==> src/rtl/bmc_heartbeat_monitor.sv <==
// Qualifies the BMC heartbeat pin: synchronise, deglitch, measure rising-edge periods in ms
// and drive the alive/lost status consumed by the BIOS-failover state machine.
module bmc_heartbeat_monitor #(
  parameter int unsigned DEGLITCH_MS     = 5,
  parameter int unsigned PERIOD_MIN_MS   = 800,
  parameter int unsigned PERIOD_MAX_MS   = 1200,
  parameter int unsigned LOSS_TIMEOUT_MS = 3000,
  parameter int unsigned GOOD_CYCLES     = 3,
  parameter int unsigned CNT_W           = 12
) (
  input  logic             clk,
  input  logic             rst_l,
  input  logic             ms_tick,
  input  logic             monitor_en,
  input  logic             clr_stats,
  input  logic             hb_in,
  output logic             alive,
  output logic             lost,
  output logic             hb_edge_pulse,
  output logic [CNT_W-1:0] period_ms,
  output logic [7:0]       bad_cnt,
  output logic [1:0]       state
);

  localparam int unsigned RunW  = $clog2(DEGLITCH_MS + 1);
  localparam int unsigned GoodW = $clog2(GOOD_CYCLES + 1);

  localparam logic [RunW-1:0]  RunLast     = RunW'(DEGLITCH_MS - 1);
  localparam logic [GoodW-1:0] GoodLast    = GoodW'(GOOD_CYCLES - 1);
  localparam logic [CNT_W-1:0] PeriodMin   = CNT_W'(PERIOD_MIN_MS);
  localparam logic [CNT_W-1:0] PeriodMax   = CNT_W'(PERIOD_MAX_MS);
  localparam logic [CNT_W-1:0] TimeoutLast = CNT_W'(LOSS_TIMEOUT_MS - 1);

  typedef enum logic [1:0] {
    StIdle    = 2'd0,
    StAcquire = 2'd1,
    StAlive   = 2'd2,
    StLost    = 2'd3
  } state_e;

  logic             sync1_q, sync2_q;
  logic             filt_q, filt_d;
  logic [RunW-1:0]  run_q, run_d;
  logic             edge_q, edge_d;
  logic [CNT_W-1:0] cnt_q, cnt_d;
  logic [CNT_W-1:0] period_q, period_d;
  logic [7:0]       bad_q, bad_d;
  logic [GoodW-1:0] good_q, good_d;
  logic             first_q, first_d;
  state_e           state_q, state_d;

  logic             period_good;
  logic             bad_inc;

  // Deglitch: the filtered level follows only after DEGLITCH_MS consecutive mismatching ticks.
  always_comb begin
    filt_d = filt_q;
    run_d  = run_q;
    if (ms_tick) begin
      if (sync2_q == filt_q) begin
        run_d = '0;
      end else if (run_q == RunLast) begin
        filt_d = ~filt_q;
        run_d  = '0;
      end else begin
        run_d = run_q + 1'b1;
      end
    end
  end

  assign edge_d      = filt_d & ~filt_q;
  assign period_good = (cnt_q >= PeriodMin) && (cnt_q <= PeriodMax);

  always_comb begin
    state_d  = state_q;
    cnt_d    = cnt_q;
    period_d = period_q;
    good_d   = good_q;
    first_d  = first_q;
    bad_inc  = 1'b0;

    if (!monitor_en) begin
      state_d = StIdle;
      cnt_d   = '0;
      good_d  = '0;
      first_d = 1'b0;
    end else begin
      unique case (state_q)
        StIdle: begin
          state_d = StAcquire;
          cnt_d   = '0;
          good_d  = '0;
          first_d = 1'b0;
        end
        default: begin
          // An edge owns its cycle: the period is captured and the counter restarts.
          if (edge_q) begin
            period_d = cnt_q;
            cnt_d    = '0;
            if (state_q == StAlive) begin
              if (!period_good) begin
                state_d = StLost;
                good_d  = '0;
                bad_inc = 1'b1;
              end
            end else if (!first_q) begin
              first_d = 1'b1;
            end else if (period_good) begin
              if (good_q == GoodLast) begin
                state_d = StAlive;
                good_d  = '0;
              end else begin
                good_d = good_q + 1'b1;
              end
            end else begin
              good_d  = '0;
              bad_inc = 1'b1;
            end
          end else if (ms_tick) begin
            if (cnt_q != '1) begin
              cnt_d = cnt_q + 1'b1;
            end
            // Once LOST, further silence is not counted again.
            if ((cnt_q == TimeoutLast) && (state_q != StLost)) begin
              state_d = StLost;
              good_d  = '0;
              first_d = 1'b1;
              bad_inc = 1'b1;
            end
          end
        end
      endcase
    end
  end

  always_comb begin
    bad_d = bad_q;
    if (clr_stats) begin
      bad_d = '0;
    end else if (bad_inc && (bad_q != 8'hFF)) begin
      bad_d = bad_q + 8'd1;
    end
  end

  always_ff @(posedge clk or negedge rst_l) begin
    if (!rst_l) begin
      sync1_q  <= 1'b0;
      sync2_q  <= 1'b0;
      filt_q   <= 1'b0;
      run_q    <= '0;
      edge_q   <= 1'b0;
      cnt_q    <= '0;
      period_q <= '0;
      bad_q    <= '0;
      good_q   <= '0;
      first_q  <= 1'b0;
      state_q  <= StIdle;
    end else begin
      sync1_q  <= hb_in;
      sync2_q  <= sync1_q;
      filt_q   <= filt_d;
      run_q    <= run_d;
      edge_q   <= edge_d;
      cnt_q    <= cnt_d;
      period_q <= period_d;
      bad_q    <= bad_d;
      good_q   <= good_d;
      first_q  <= first_d;
      state_q  <= state_d;
    end
  end

  assign alive         = (state_q == StAlive);
  assign lost          = (state_q == StLost);
  assign state         = state_q;
  assign hb_edge_pulse = edge_q;
  assign period_ms     = period_q;
  assign bad_cnt       = bad_q;

endmodule

==> config.mk <==
export PLATFORM = ihp-sg13g2
export DESIGN_NAME = bmc_heartbeat_monitor
export DESIGN_NICKNAME = d
export VERILOG_FILES = /design/src/rtl/bmc_heartbeat_monitor.sv
export SDC_FILE = /design/constraint.sdc
export NUM_CORES = 1
export LEC_CHECK = 0
export ABC_AREA = 1
export BUFFER_PORTS_ARGS = -buffer_cell sg13g2_buf_2
export CAP_MARGIN = 15
export CORE_MARGIN = 25
export CORE_UTILIZATION = 46
export DETAILED_ROUTE_END_ITERATION = 6
export PLACE_DENSITY = 0.67
export SYNTH_ARGS = -nofsm -noshare
export SYNTH_HDL_FRONTEND = slang
export SYNTH_SLANG_ARGS = --single-unit
export TNS_END_PERCENT = 1
==> constraint.sdc <==
create_clock -name clk -period 1.94 [get_ports clk]
set_clock_uncertainty 0.05 [all_clocks]
set_input_delay 0.097 -clock clk [delete_from_list [all_inputs] [get_ports clk]]
set_output_delay 0.097 -clock clk [all_outputs]
set_load 0.005 [all_outputs]
## Yosys cells after proc, flatten, opt, wreduce, memory -nomap -nowiden

Cells that the tools add are included.

| word-level totals | value |
|---|---|
| logic and storage cells | 93 |
| output and inout bits | 25 |
| bits in registers | 44 |

| cells by class | value |
|---|---|
| mux-type cells | 46 |
| equality and inequality tests | 17 |
| reductions and logical operators | 10 |
| bitwise logic cells | 3 |
| magnitude comparators | 2 |
| $add $sub $neg | 4 |

Operators by type and width:

| operator | number |
|---|---|
| 12-bit 2-to-1 mux | 5 |
| 2-bit 2-to-1 mux | 20 |
| 1-bit 2-to-1 mux | 17 |
| 8-bit 2-to-1 mux | 2 |
| 5-bit by 3-bit != test with 1-bit output, second input constant | 3 |
| 12-bit by 1-bit adder with 12-bit output, second input constant | 1 |
| 12-bit equality test, second input constant | 1 |
| 12-bit by 10-bit greater-or-equal comparator with 1-bit output, second input constant | 1 |
| 12-bit by 11-bit less-or-equal comparator with 1-bit output, second input constant | 1 |
| 12-bit != test, second input constant | 1 |
| 8-bit by 1-bit adder with 8-bit output, second input constant | 1 |
| 4-bit by 1-bit != test with 1-bit output, second input constant | 2 |
| 8-bit != test, second input constant | 1 |
| 2-bit equality test, second input constant | 3 |
| 3-bit 2-to-1 mux | 2 |
| 3-bit AND reduction | 2 |
| 6-bit AND reduction | 1 |
| 5-bit by 4-bit != test with 1-bit output, second input constant | 1 |
| 4-bit by 2-bit != test with 1-bit output, second input constant | 1 |
| 4-bit by 3-bit != test with 1-bit output, second input constant | 1 |
| 4-bit AND reduction | 1 |
| 3-bit by 1-bit adder with 3-bit output, second input constant | 1 |
| 3-bit equality test, second input constant | 1 |
| 1-bit logical AND | 3 |
| 8 further kinds | 9 |

## Logic depth before layout (Yosys ltp)

Gate-level depths: netlist of run 1.

| logic depth | value |
|---|---|
| depth after elaboration | 11 |
| mapped depth | 12 |

## Least setup slack after synthesis of run 1

No wires, ideal clock.

| path | value |
|---|---|
| path kind | register to register |
| start | register cnt_q[1] |
| end | register cnt_q[2] |
| arrival | 0.989 ns |
| period minus slack after synthesis | 1.166 ns |
| stages on the path, launching flop included | 11 |
| setup slack | 0.774 ns |
| path buffers | 0 |
| data required time | 1.763 ns |
| cell sequence | dfrbpq_1 > nand2_2 > nor2_2 > nand2_2 > nor2_2 > nand2b_2 > nor2_2 > a21oi_2 > nor2_2 > inv_4 > o21ai_1 |

| between the ends | value |
|---|---|
| cells in the longest elaborated chain, start to end | 6 |

RTL lines:

| what | line | source |
|---|---|---|
| start, declared | 45 | `logic [CNT_W-1:0] cnt_q, cnt_d;` |
| start signal, assigned | 164 | `cnt_q <= cnt_d;` |
| 12-bit by 1-bit adder with 12-bit output | 121 | `cnt_d = cnt_q + 1'b1;` |
| 12-bit 2-to-1 mux | 120 | `if (cnt_q != '1) begin` |
| 12-bit 2-to-1 mux | 119 | `end else if (ms_tick) begin` |
| 12-bit 2-to-1 mux | 97 | `if (edge_q) begin` |
| 12-bit 2-to-1 mux | 88 | `unique case (state_q)` |
| 12-bit 2-to-1 mux | 82 | `if (!monitor_en) begin` |

Several ways; a longest one is shown, not always the timed one. The select of a mux whose other input is x is not followed.
A chain may end at the register's enable or synchronous reset.

## Worst setup path after layout of run 1

| path | value |
|---|---|
| start | register cnt_q[8] |
| end | register bad_q[2], in the netlist bad_cnt[2] |

| between the ends | value |
|---|---|
| cells in the longest elaborated chain, start to end | 10 |

RTL lines:

| what | line | source |
|---|---|---|
| 12-bit by 10-bit greater-or-equal comparator with 1-bit output / 12-bit by 11-bit less-or-equal comparator with 1-bit output (equally long branches) | 72 | `assign period_good = (cnt_q >= PeriodMin) && (cnt_q <= PeriodMax);` |
| 1-bit logical AND | 72 |  |
| 1-bit 2-to-1 mux | 101, 108 |  |
| 1-bit 2-to-1 mux | 106 | `end else if (!first_q) begin` |
| 1-bit 2-to-1 mux | 100 | `if (state_q == StAlive) begin` |
| 1-bit 2-to-1 mux * | 97 |  |
| 1-bit 2-to-1 mux * | 88 |  |
| 1-bit 2-to-1 mux * | 82 |  |
| 1-bit logical AND * | 140 | `end else if (bad_inc && (bad_q != 8'hFF)) begin` |
| 2-bit nonzero test (no line) * | - |  |
| end signal, assigned | 154 | `bad_q <= '0;` |
| end signal, assigned | 166 | `bad_q <= bad_d;` |
| end, declared | 47 | `logic [7:0] bad_q, bad_d;` |

Every way passes the cells marked *; elsewhere a longest branch is shown, timed or not.

==> metrics.md, run 1 <==
| Metric | Value |
|---|---|
| IO Count | 31 |
| Hold depth | 2 |
| Main synth FF type | dfrbpq_1 |
| Final Critical Period | 1.526 ns |
| Peak VDD IR | 4383 uV |
| #FFs+latches synth | 44 |
| Drt first pass iters | 4 |
| Nets | 332 |
| Core area | 8448 um^2 |
| Setup CP Type | flip-flop to flip-flop |
| CTS max path bufs | 2 |
| Syn_area_per_cell | 14.51 um^2 |
| Top cells by area, synth | dfrbpq_1 (53%), nand2_1 (9.4%), nor2_1 (8.3%) |
| Final RePlAce weighted congestion | 0.4564 |
| CTS tree | built |
| First-pass GRT wire length | 10.88 mm |
| Worst Path Arrival | 1.59 ns |
| Num CTS Buffers | 9 |
| Status | finished clean |
| Fmax | 0.6555 GHz |
| Grt total ovfl | 0 |
| Worst Setup SP | cnt_q[8]$_DFFE_PN0P_ |
| GRT Total Usage | 4.795% |
| Rel. slew slack | 88.34% |
| Worst-Margin Slew | 0.2923 ns |
| Final worst slack | 0.4145 ns |
| Pwr Density | 491.0 nW/um^2 |
| Hold Crit Start | ms_tick |
| N_diodes | 0 |
| Drc violations | 0 |
| Worst-skew pair later-pin latency | 0.23 ns |
| Worst hold path type | input port to flip-flop |
| H-Tree Depth | 3 |
| Mapped Area | 4033 um^2 |
| Worst r2r src | cnt_q[8]$_DFFE_PN0P_ |
| Hold slack | 0.01436 ns |
| Synth top area share | 53.44% |
| Total die area | 20,630 um^2 |
| Final setup viols | 0 |
| Area Growth Syn to Fin | 11.83% |
| Worst Path Max Fanout | 8 |
| Clock Pin Slew Worst Setup and Hold Paths | 0.05 ns |
| Die X | 143.6 um |
| RSZ-0062 raised after global routing | no |
| DRT iter0 DRCs | 86 |
| Cells after Synth | 278 |
| Largest net degree at the start of global routing | 9 |
| Worst path required time | 2.00 ns |
| Worst setup EP type | flip-flop |
| DP HPWL | 5.245 mm |
| CP Launch Type | flip-flop |
| Clock sink count | 44 |
| Ys Warns | 1 |
| WL final | 6.799 mm |
| Clock root buffer | buf_4 |
| Leakage power | 258.2 nW |
| Unique cell type count in the Yosys netlist | 26 |
| Synth area leader | dfrbpq_1 |
| Vias after detailed routing | 1,831 |
| Max-Cap Viols | 0 |
| Post-DR wirelength/cell | 20.73 um |
| Antenna violations before repair | 0 |
| Antenna Nets Post-Route | 0 |
| Worst slack at placement | 0.4272 ns |
| CTS resizes | 0 |
| Initial Utilization | 47.74% |
| Register-to-Register Path Depth | 10 |
| Vias in the first global route | 1,892 |
| Synthesized Nets | 284 |
| Max-fanout violation count | 0 |
| Final TNS setup | 0 ns |
| Via/cell ratio | 5.582 |
| Row count | 24 |
| Tap Cells | 0 |
| Max Transition Viols Final | 0 |
| Proportion of layout cells with a drive suffix above 1 | 16.16% |
| Die Ht | 143.6 um |
| Final hold vios | 0 |
| Part of the Yosys area used for sequential elements | 53.44% |
| Period utilization | 78.64% |
| Leading cell type by number of instances after synthesis | nand2_1 |
| I/O Buffers | 30 |
| Commonest cells in the synthesized netlist | nand2_1 (52), nor2_1 (46), dfrbpq_1 (44) |
## flip-flops by register name, summed over array words and instances, names as in the netlist
register and count:
run_q 3, filt_q 1, period_ms 12, cnt_q 12, sync2_q 1, first_q 1, sync1_q 1, bad_cnt 8
state 2, good_q 2, hb_edge_pulse 1
## worst paths after layout
check	end	slack, ns
min	run_q[2]$_DFFE_PN0P_	0.01
max	bad_cnt[2]$_DFFE_PN0P_	0.41
max in group asynchronous	period_ms[0]$_DFFE_PN0P_	1.26
max reg2reg	bad_cnt[2]$_DFFE_PN0P_	0.41
min in group asynchronous	bad_cnt[1]$_DFFE_PN0P_	0.06
min reg2reg	sync2_q$_DFF_PN0_	0.15
## metal layers
layer | routed length (um) | vias up | global-route usage [%]
Metal1 | - | 1019 | -
Metal2 | 3587 | 790 | 11.70
Metal3 | 3142 | 22 | 7.910
Metal4 | 69 | 0 | 0
Metal5 | 0 | - | 0
## power breakdown
group	switching, mW	internal (mW)	total (mW)
sequential	0.0690	1.46	1.53
clock	0.203	0.177	0.380
combinational	0.165	0.142	0.307
total	0.437	1.78	2.21
## cell families (layout without fill, tap and decap cells)
group,Yosys count,count (layout),synth area share [%]
compound gates,47,47,11.02
xor+xnor,2,2,0.7198
buf+inv,43,93,6.343
flops,44,44,53.44
mux,1,1,0.4498
simple gates,141,141,28.03
## what timing repair did
| action | CTS | global route |
|---|---|---|
| hold buffers | 1 | 0 |
| hold endpoints to repair | 1 | 0 |
| setup buffers | 0 | 0 |
## worst max-delay path, cell delays in order, from the launching register on
cell and delay, ns:
dfrbpq_1 0.22, nand2_1 0.14, nor2_1 0.09, nand2_1 0.08
nor2_1 0.10, nor2b_1 0.05, nor3_1 0.12, nand3_1 0.29
nand2_2 0.15, nand2_1 0.07, nand2_1 0.04
## per-stage QoR
step	util [%]	total power [mW]	std cells	area (um^2)
3_3_place_gp	51.40	1.847	314	4342
4_1_cts	53.39	2.239	328	4511
6_report	53.39	2.215	328	4511
2_1_floorplan	-	1.689	278	4033
5_1_grt	53.39	2.318	328	4511
3_5_place_dp	51.40	1.860	314	4342
## final cells by class
class	count	area [um^2]
flip-flops and latches	44	2156
fillers	514	3937
repair buffers	41	361.1
inverters	39	219.5
multi-input cells	191	1622
clock inverters	4	21.77
clock buffers	9	130.6
## layout by cell type, fill, tap and decap left out, types with 2 or more instances in the layout
cell type / count
a21oi_1: 23
a21oi_2: 2
buf_1: 10
buf_2: 30
buf_4: 9
dfrbpq_1: 44
inv_1: 41
nand2_1: 52
nand2_2: 3
nand2b_1: 2
nand3_1: 15
nor2_1: 46
nor2_2: 4
nor2b_1: 4
nor2b_2: 2
nor3_1: 10
o21ai_1: 20
Power figures use the tool's default switching activity.
==> run 2: changes to the inputs <==
- ABC_AREA: 1 -> 0
- PLACE_DENSITY: 0.67 -> 0.7
- clock period: 1.94 -> 1.3 ns (I/O delays scaled with it)
==> run 2 against run 1 <==
- the flow now finishes with violations (setup timing)
- final cell count fell by 1.2%
- via count up 1.1%
- non-clock buffer count grew 58
- critical path depth shrank 2
- global-route usage rose by 0.54 points
- core utilization up 7.4 points
- final area rose by 13%
- count of clock-buffer cells in the layout unchanged
- sequential share of layout area is 5.1 points lower
- synthesized cell count decreased by 22%
- sequential power up 27%
- highest routed layer unchanged
==> metrics.md, run 2 <==
| Metric | Value |
|---|---|
| CTS max path bufs | 2 (unchanged) |
| Main synth FF type | dfrbpq_1 |
| I/O Buffers | 30 (unchanged) |
| Part of the Yosys area used for sequential elements | 54.40% (+0.95 points) |
| Nets | 328 (-1.2%) |
| Final RePlAce weighted congestion | 0.5014 (+9.9%) |
| DP HPWL | 5.519 mm (+5.2%) |
| RSZ-0062 raised after global routing | yes |
| Worst path required time | 1.37 ns (-0.63 ns) |
| First-pass GRT wire length | 11.73 mm (+7.8%) |
| Setup CP Type | flip-flop to flip-flop |
| Fmax | 0.7640 GHz (+17%) |
| Vias after detailed routing | 1,852 (+1.1%) |
| Row count | 24 (unchanged) |
| Synth top area share | 54.40% (+0.95 points) |
| Max Transition Viols Final | 0 (unchanged) |
| Reg2reg end | good_q[0]$_DFFE_PN0P_ |
| Worst Path Max Fanout | 5 (-3) |
| GRT Total Usage | 5.339% (+0.54 points) |
| Tap Cells | 0 (unchanged) |
| Register-to-Register Path Depth | 8 (-2) |
| N_diodes | 0 (unchanged) |
| Unique cell type count in the Yosys netlist | 28 (+7.7%) |
| Non-filler cells, final | 324 (-1.2%) |
| Final worst slack | -0.008823 ns (-0.4233 ns) |
| Ys Warns | 1 (unchanged) |
| R2R setup slack | -0.009 ns (-0.42 ns) |
| Commonest cells after routing, fill and taps aside | buf_1 (49), buf_2 (42), dfrbpq_1 (36), nor2_1 (23), mux2_1 (19) |
| Worst setup EP type | flip-flop |
| Syn_area_per_cell | 18.26 um^2 (+26%) |
| Largest net degree at the start of global routing | 9 (unchanged) |
| Post-DR wirelength/cell | 23.19 um (+12%) |
| Clock Pin Slew Worst Setup and Hold Paths | 0.05 ns (about the same) |
| CP Launch Type | flip-flop |
| Via/cell ratio | 5.716 (+2.4%) |
| #FFs+latches synth | 44 (unchanged) |
| Placed cell count | 300 (-4.5%) |
| CTS tree | built |
| Die Ht | 142.8 um (-0.57%) |
| H-Tree Depth | 3 (unchanged) |
| Final setup viols | 2 (+2) |
| Hold worst-path end | state[1]$_DFFE_PN0P_ |
| Initial Utilization | 47.40% (-0.35 points) |
| Total die area | 20,400 um^2 (-1.1%) |
| Max-fanout violation count | 0 (unchanged) |
| Worst-Margin Slew | 0.2218 ns (-0.07043 ns) |
| Commonest non-fill, non-tap cell in the layout | buf_1 |
| Drt first pass iters | 4 (unchanged) |
| Final Critical Period | 1.309 ns (-0.2167 ns) |
| Period utilization | 100.7% (+22 points) |
| Placed Instance Area | 4676 um^2 (+7.7%) |
| Antenna Nets Post-Route | 0 (unchanged) |
| Core area | 8361 um^2 (-1.0%) |
| IO Count | 31 (unchanged) |
| Worst hold path type | input port to flip-flop |
| Area Growth Syn to Fin | 28.21% |
| Hold Crit Start | monitor_en |
| Worst-skew pair later-pin latency | 0.24 ns (about the same) |
| Clock sink count | 44 (unchanged) |
| Status | complete, but fails checks |
| Hold depth | 3 (+1) |
| Design Area, Final | 5080 um^2 (+13%) |
| Synthesized Nets | 223 (-21%) |
| Vias in the first global route | 1,970 (+4.1%) |
| Die X | 142.8 um (-0.57%) |
| Pwr Density | 534.9 nW/um^2 (+8.9%) |
| Leading cell type by number of instances after synthesis | dfrbpq_1 |
| DRT iter0 DRCs | 98 (+14%) |
| Final hold vios | 0 (unchanged) |
| Failing checks | setup timing |
| Top cells by area, synth | dfrbpq_1 (54%), mux2_1 (8.7%), nor2_1 (4.4%) |
| Drc violations | 0 (unchanged) |
| Commonest cells in the synthesized netlist | dfrbpq_1 (44), nor2_1 (24), mux2_1 (19) |
| Mapped Area | 3963 um^2 (-1.8%) |
| Max-Cap Viols | 0 (unchanged) |
| Clock root buffer | buf_4 |
| Num CTS Buffers | 9 (unchanged) |
| Leakage power | 228.7 nW (-11%) |
| Worst Path Arrival | 1.38 ns (-0.21 ns) |
| Proportion of layout cells with a drive suffix above 1 | 25.62% (+9.5 points) |
| Rel. slew slack | 91.15% (+2.8 points) |
| Antenna violations before repair | 0 (unchanged) |
| Cells after Synth | 217 (-22%) |
| WL final | 7.515 mm (+11%) |
| Peak VDD IR | 7053 uV (+61%) |
| Grt total ovfl | 0 (unchanged) |
| Final TNS setup | -0.01275 ns (-0.01275 ns) |
| Worst r2r src | cnt_q[2]$_DFFE_PN0P_ |
| Synth area leader | dfrbpq_1 |
[run 2: final cells by class]
cell class              count  area (um^2)
fillers                   452         3280
flip-flops and latches     44         2170
multi-input cells         160         1847
repair buffers             99        867.3
clock buffers               9        130.6
inverters                   8        43.55
clock inverters             4        21.77
[run 2: per-layer routing]
layer	vias up	global-route usage (%)	routed length [um]
Metal1	1007	-	-
Metal2	818	13.72	4088
Metal3	27	8.118	3287
Metal4	0	0.1857	139
Metal5	-	0	0
[run 2: where the power goes]
group | total, mW | internal [mW] | switching (mW)
clock | 0.575 | 0.264 | 0.311
sequential | 1.94 | 1.90 | 0.0400
combinational | 0.202 | 0.0978 | 0.104
[run 2: metrics by stage]
stage          utilization (%)  total power, mW  setup WS, ns  hold slack (ns)
2_1_floorplan                -            2.072      -0.07158          0.04723
3_3_place_gp             55.92            2.143      -0.03767           0.1062
3_5_place_dp             55.92            2.151      -0.07190           0.1068
4_1_cts                  58.83            2.720     -0.008542         0.008869
5_1_grt                  60.76            2.828      -0.07023          0.01780
6_report                 60.76            2.717     -0.008823          0.03368
[run 2: timing repair]
action	CTS	global route
hold endpoints to repair	2	1
endpoints found under the setup margin	6	23
setup buffers	2	7
hold buffers	2	1
resized for setup	7	22
pin swaps	4	10
[run 2: logic make-up (layout without fill, tap and decap cells)]
family | Yosys count | after routing | synth area share [%]
flip-flops | 44 | 44 | 54.40
AO/OA/AOI/OAI | 25 | 25 | 6.180
AND/OR/NAND/NOR | 108 | 108 | 25.73
buffers and inverters | 13 | 120 | 2.060
XOR/XNOR | 8 | 8 | 2.930
multiplexers | 19 | 19 | 8.700
[run 2: worst max-delay path by stage]
stage | endpoint | cells past startpoint | from | slack, ns
after floorplan | bad_cnt[2]$_DFFE_PN0P_ | 6 | state[0]$_DFFE_PN0P_ | -0.07
after global placement | bad_cnt[3]$_DFFE_PN0P_ | 7 | cnt_q[6]$_DFFE_PN0P_ | -0.04
after detailed placement | bad_cnt[3]$_DFFE_PN0P_ | 7 | cnt_q[2]$_DFFE_PN0P_ | -0.07
after CTS | good_q[0]$_DFFE_PN0P_ | 7 | cnt_q[0]$_DFFE_PN0P_ | -0.009
after global routing | bad_cnt[2]$_DFFE_PN0P_ | 8 | cnt_q[10]$_DFFE_PN0P_ | -0.07
final | good_q[0]$_DFFE_PN0P_ | 8 | cnt_q[2]$_DFFE_PN0P_ | -0.009
[run 2: critical path: stages, from the launching register on]
cell      delay (ns)
dfrbpq_2        0.20
buf_2           0.08
nor4_2          0.14
or3_1           0.13
a22oi_1         0.08
buf_2           0.13
o21ai_1         0.11
buf_2           0.12
mux2_1          0.17
==> run 3: changes to the inputs <==
- BUFFER_PORTS_ARGS: -buffer_cell sg13g2_buf_2 -> -buffer_cell sg13g2_buf_4
- MAX_ROUTING_LAYER: default -> Metal4
==> run 3 against run 2 <==
- the run ends with hold timing, setup timing unresolved
- wire length decreased by 1.7%
- worst setup slack lost 0.046 ns
- via count decreased by 0.59%
- largest power group unchanged
==> metrics.md, run 3 (same netlist as run 2, synthesis figures left out) <==
| Metric | Value |
|---|---|
| Rel. slew slack | 91.10% (about the same) |
| Commonest non-fill, non-tap cell in the layout | buf_1 |
| Non-filler cells, final | 318 (-1.9%) |
| Worst setup EP type | flip-flop |
| Leakage power | 228.5 nW (about the same) |
| Max-fanout violation count | 0 (unchanged) |
| DP HPWL | 5.701 mm (+3.3%) |
| Num CTS Buffers | 9 (unchanged) |
| CTS max path bufs | 2 (unchanged) |
| Commonest cells after routing, fill and taps aside | buf_1 (47), buf_4 (41), dfrbpq_1 (39), nor2_1 (23), mux2_1 (19) |
| Clock Pin Slew Worst Setup and Hold Paths | 0.05 ns (about the same) |
| Drt first pass iters | 4 (unchanged) |
| Register-to-Register Path Depth | 8 (unchanged) |
| Slowest Stage Delay on Critical Path | 0.20 ns (about the same) |
| CP bufs+invs | 2 (-1) |
| Die X | 142.8 um (unchanged) |
| Tot Pwr | 2.706 mW (-0.42%) |
| Worst-Margin Slew | 0.2232 ns (+0.001385 ns) |
| Fill cell count | 449 (-0.66%) |
| Die Ht | 142.8 um (unchanged) |
| Tap Cells | 0 (unchanged) |
| I/O Buffers | 30 (unchanged) |
| Hold_buf cts | 2 (unchanged) |
| DRT Metal2 WL | 3.990 mm (-2.4%) |
| Grt total ovfl | 0 (unchanged) |
| Routed wl Metal4 | 99 um (-29%) |
| DRT iter0 DRCs | 86 (-12%) |
| Drc violations | 0 (unchanged) |
| H-Tree Depth | 3 (unchanged) |
| First-pass GRT wire length | 11.65 mm (-0.67%) |
| Final RePlAce weighted congestion | 0.6008 (+20%) |
| Worst hold path type | input port to flip-flop |
| Largest net degree at the start of global routing | 9 (unchanged) |
| Antenna violations before repair | 0 (unchanged) |
| Clock root buffer | buf_4 |
| Worst Path Arrival | 1.42 ns (+0.04 ns) |
| Fmax | 0.7383 GHz (-3.4%) |
| Final setup viols | 9 (+7) |
| Final Critical Period | 1.355 ns (+0.04569 ns) |
| Largest delay share family, worst path | simple AND/OR/NAND/NOR gates |
| Hold slack | -0.07546 ns (-0.1091 ns) |
| Reg2reg end | bad_cnt[1]$_DFFE_PN0P_ |
| Proportion of layout cells with a drive suffix above 1 | 22.96% (-2.7 points) |
| IO Count | 31 (unchanged) |
| Status | complete, but fails checks |
| Nets | 322 (-1.8%) |
| Clock sink count | 44 (unchanged) |
| Max-Cap Viols | 0 (unchanged) |
| Post-DR wirelength/cell | 23.23 um (+0.14%) |
| Max Transition Viols Final | 0 (unchanged) |
| Hold depth | 2 (-1) |
| CTS tree | built |
| Peak VDD IR | 7749 uV (+9.9%) |
| Vias in the first global route | 1,899 (-3.6%) |
| Hold Crit Start | clr_stats |
| Critical path's most frequent cell | buf_2 |
| GRT Total Usage | 7.281% (+1.9 points) |
| Worst-skew pair later-pin latency | 0.23 ns (about the same) |
| Antenna Nets Post-Route | 0 (unchanged) |
| R2R setup slack | -0.05 ns (-0.05 ns) |
| Core area | 8361 um^2 (unchanged) |
| Placed cell count | 302 (+0.67%) |
| Hold worst-path end | bad_cnt[1]$_DFFE_PN0P_ |
| N_diodes | 0 (unchanged) |
| Worst Path Max Fanout | 4 (-1) |
| Via/cell ratio | 5.789 (+1.3%) |
| Setup CP Type | flip-flop to flip-flop |
| Vias after detailed routing | 1,841 (-0.59%) |
| Final TNS setup | -0.2089 ns (-0.1962 ns) |
| Final hold vios | 1 (+1) |
| Final worst slack | -0.05451 ns (-0.04569 ns) |
| RSZ-0062 raised after global routing | yes |
| Total die area | 20,400 um^2 (unchanged) |
| CP Launch Type | flip-flop |
| Critical-path cell list | nand2b_1 -> or3_1 -> a22oi_1 -> buf_2 -> buf_2 -> nand4_1 -> xnor2_1 -> nor2b_1 |
| Worst path required time | 1.37 ns (about the same) |
| Metal3 Wirelength | 3.296 mm (+0.27%) |
| Period utilization | 104.2% (+3.5 points) |
| Slowest CP cell | dfrbpq_2 |
| Worst r2r src | cnt_q[6]$_DFFE_PN0P_ |
| Failing checks | hold timing, setup timing |
| WL final | 7.386 mm (-1.7%) |
| Row count | 24 (unchanged) |
| Area Growth Syn to Fin | 29.40% |
| Pwr Density | 527.8 nW/um^2 (-1.3%) |
| Initial Utilization | 47.40% (unchanged) |
## run 3: cell types whose count changed in the layout (fill, tap and decap cells not counted), moves of 2 or more
cell,previous run,this run
buf_1,49,47
buf_2,42,12
dfrbpq_2,8,5
buf_4,13,41
dfrbpq_1,36,39
## run 3: cell type report
type                       instances  area [um^2]  area share, %
clock inverter                     4        21.77         0.4246
multi-input combinational        160         1820          35.49
sequential                        44         2165          42.22
inverter                           8        43.55         0.8493
timing repair buffer              93        947.1          18.47
clock buffer                       9        130.6          2.548
## run 3: per-layer routing
layer	share of wire, %	global-route usage, %	vias to the layer above
Metal1	-	-	997
Metal2	54	13.58	812
Metal3	45	8.030	32
Metal4	1.3	0	0
Metal5	0	-	-
## run 3: how the worst max path moves through the flow
stage                        endpoint  cells after the start  slack [ns]             startpoint
2_1_floorplan  bad_cnt[2]$_DFFE_PN0P_                      6       -0.07   state[0]$_DFFE_PN0P_
3_3_place_gp    good_q[0]$_DFFE_PN0P_                      6       -0.03  cnt_q[10]$_DFFE_PN0P_
3_5_place_dp   bad_cnt[3]$_DFFE_PN0P_                      7       -0.09   cnt_q[6]$_DFFE_PN0P_
4_1_cts        bad_cnt[1]$_DFFE_PN0P_                      9       -0.03   cnt_q[0]$_DFFE_PN0P_
5_1_grt        bad_cnt[1]$_DFFE_PN0P_                      8       -0.14   cnt_q[6]$_DFFE_PN0P_
6_report       bad_cnt[1]$_DFFE_PN0P_                      8       -0.05   cnt_q[6]$_DFFE_PN0P_
## run 3: power by group
group	internal, mW	switching (mW)
Combinational	0.0987	0.100
Sequential	1.90	0.0424
Clock	0.263	0.300
## run 3: repair_timing
| action | in CTS | in global routing |
|---|---|---|
| pin swaps | 4 | 5 |
| endpoints found under the hold margin | 4 | 1 |
| gates resized for setup | 9 | 14 |
| setup endpoints to repair | 9 | 22 |
| setup buffers | 0 | 1 |
## run 3: metrics by stage
step / cell area, um^2 / setup slack [ns] / utilization [%]
after floorplan: 3974 / -0.07158 / -
after global placement: 4830 / -0.03310 / 57.77
after detailed placement: 4830 / -0.08873 / 57.77
after CTS: 5075 / -0.03117 / 60.70
after global routing: 5127 / -0.1368 / 61.33
final: 5127 / -0.05451 / 61.33
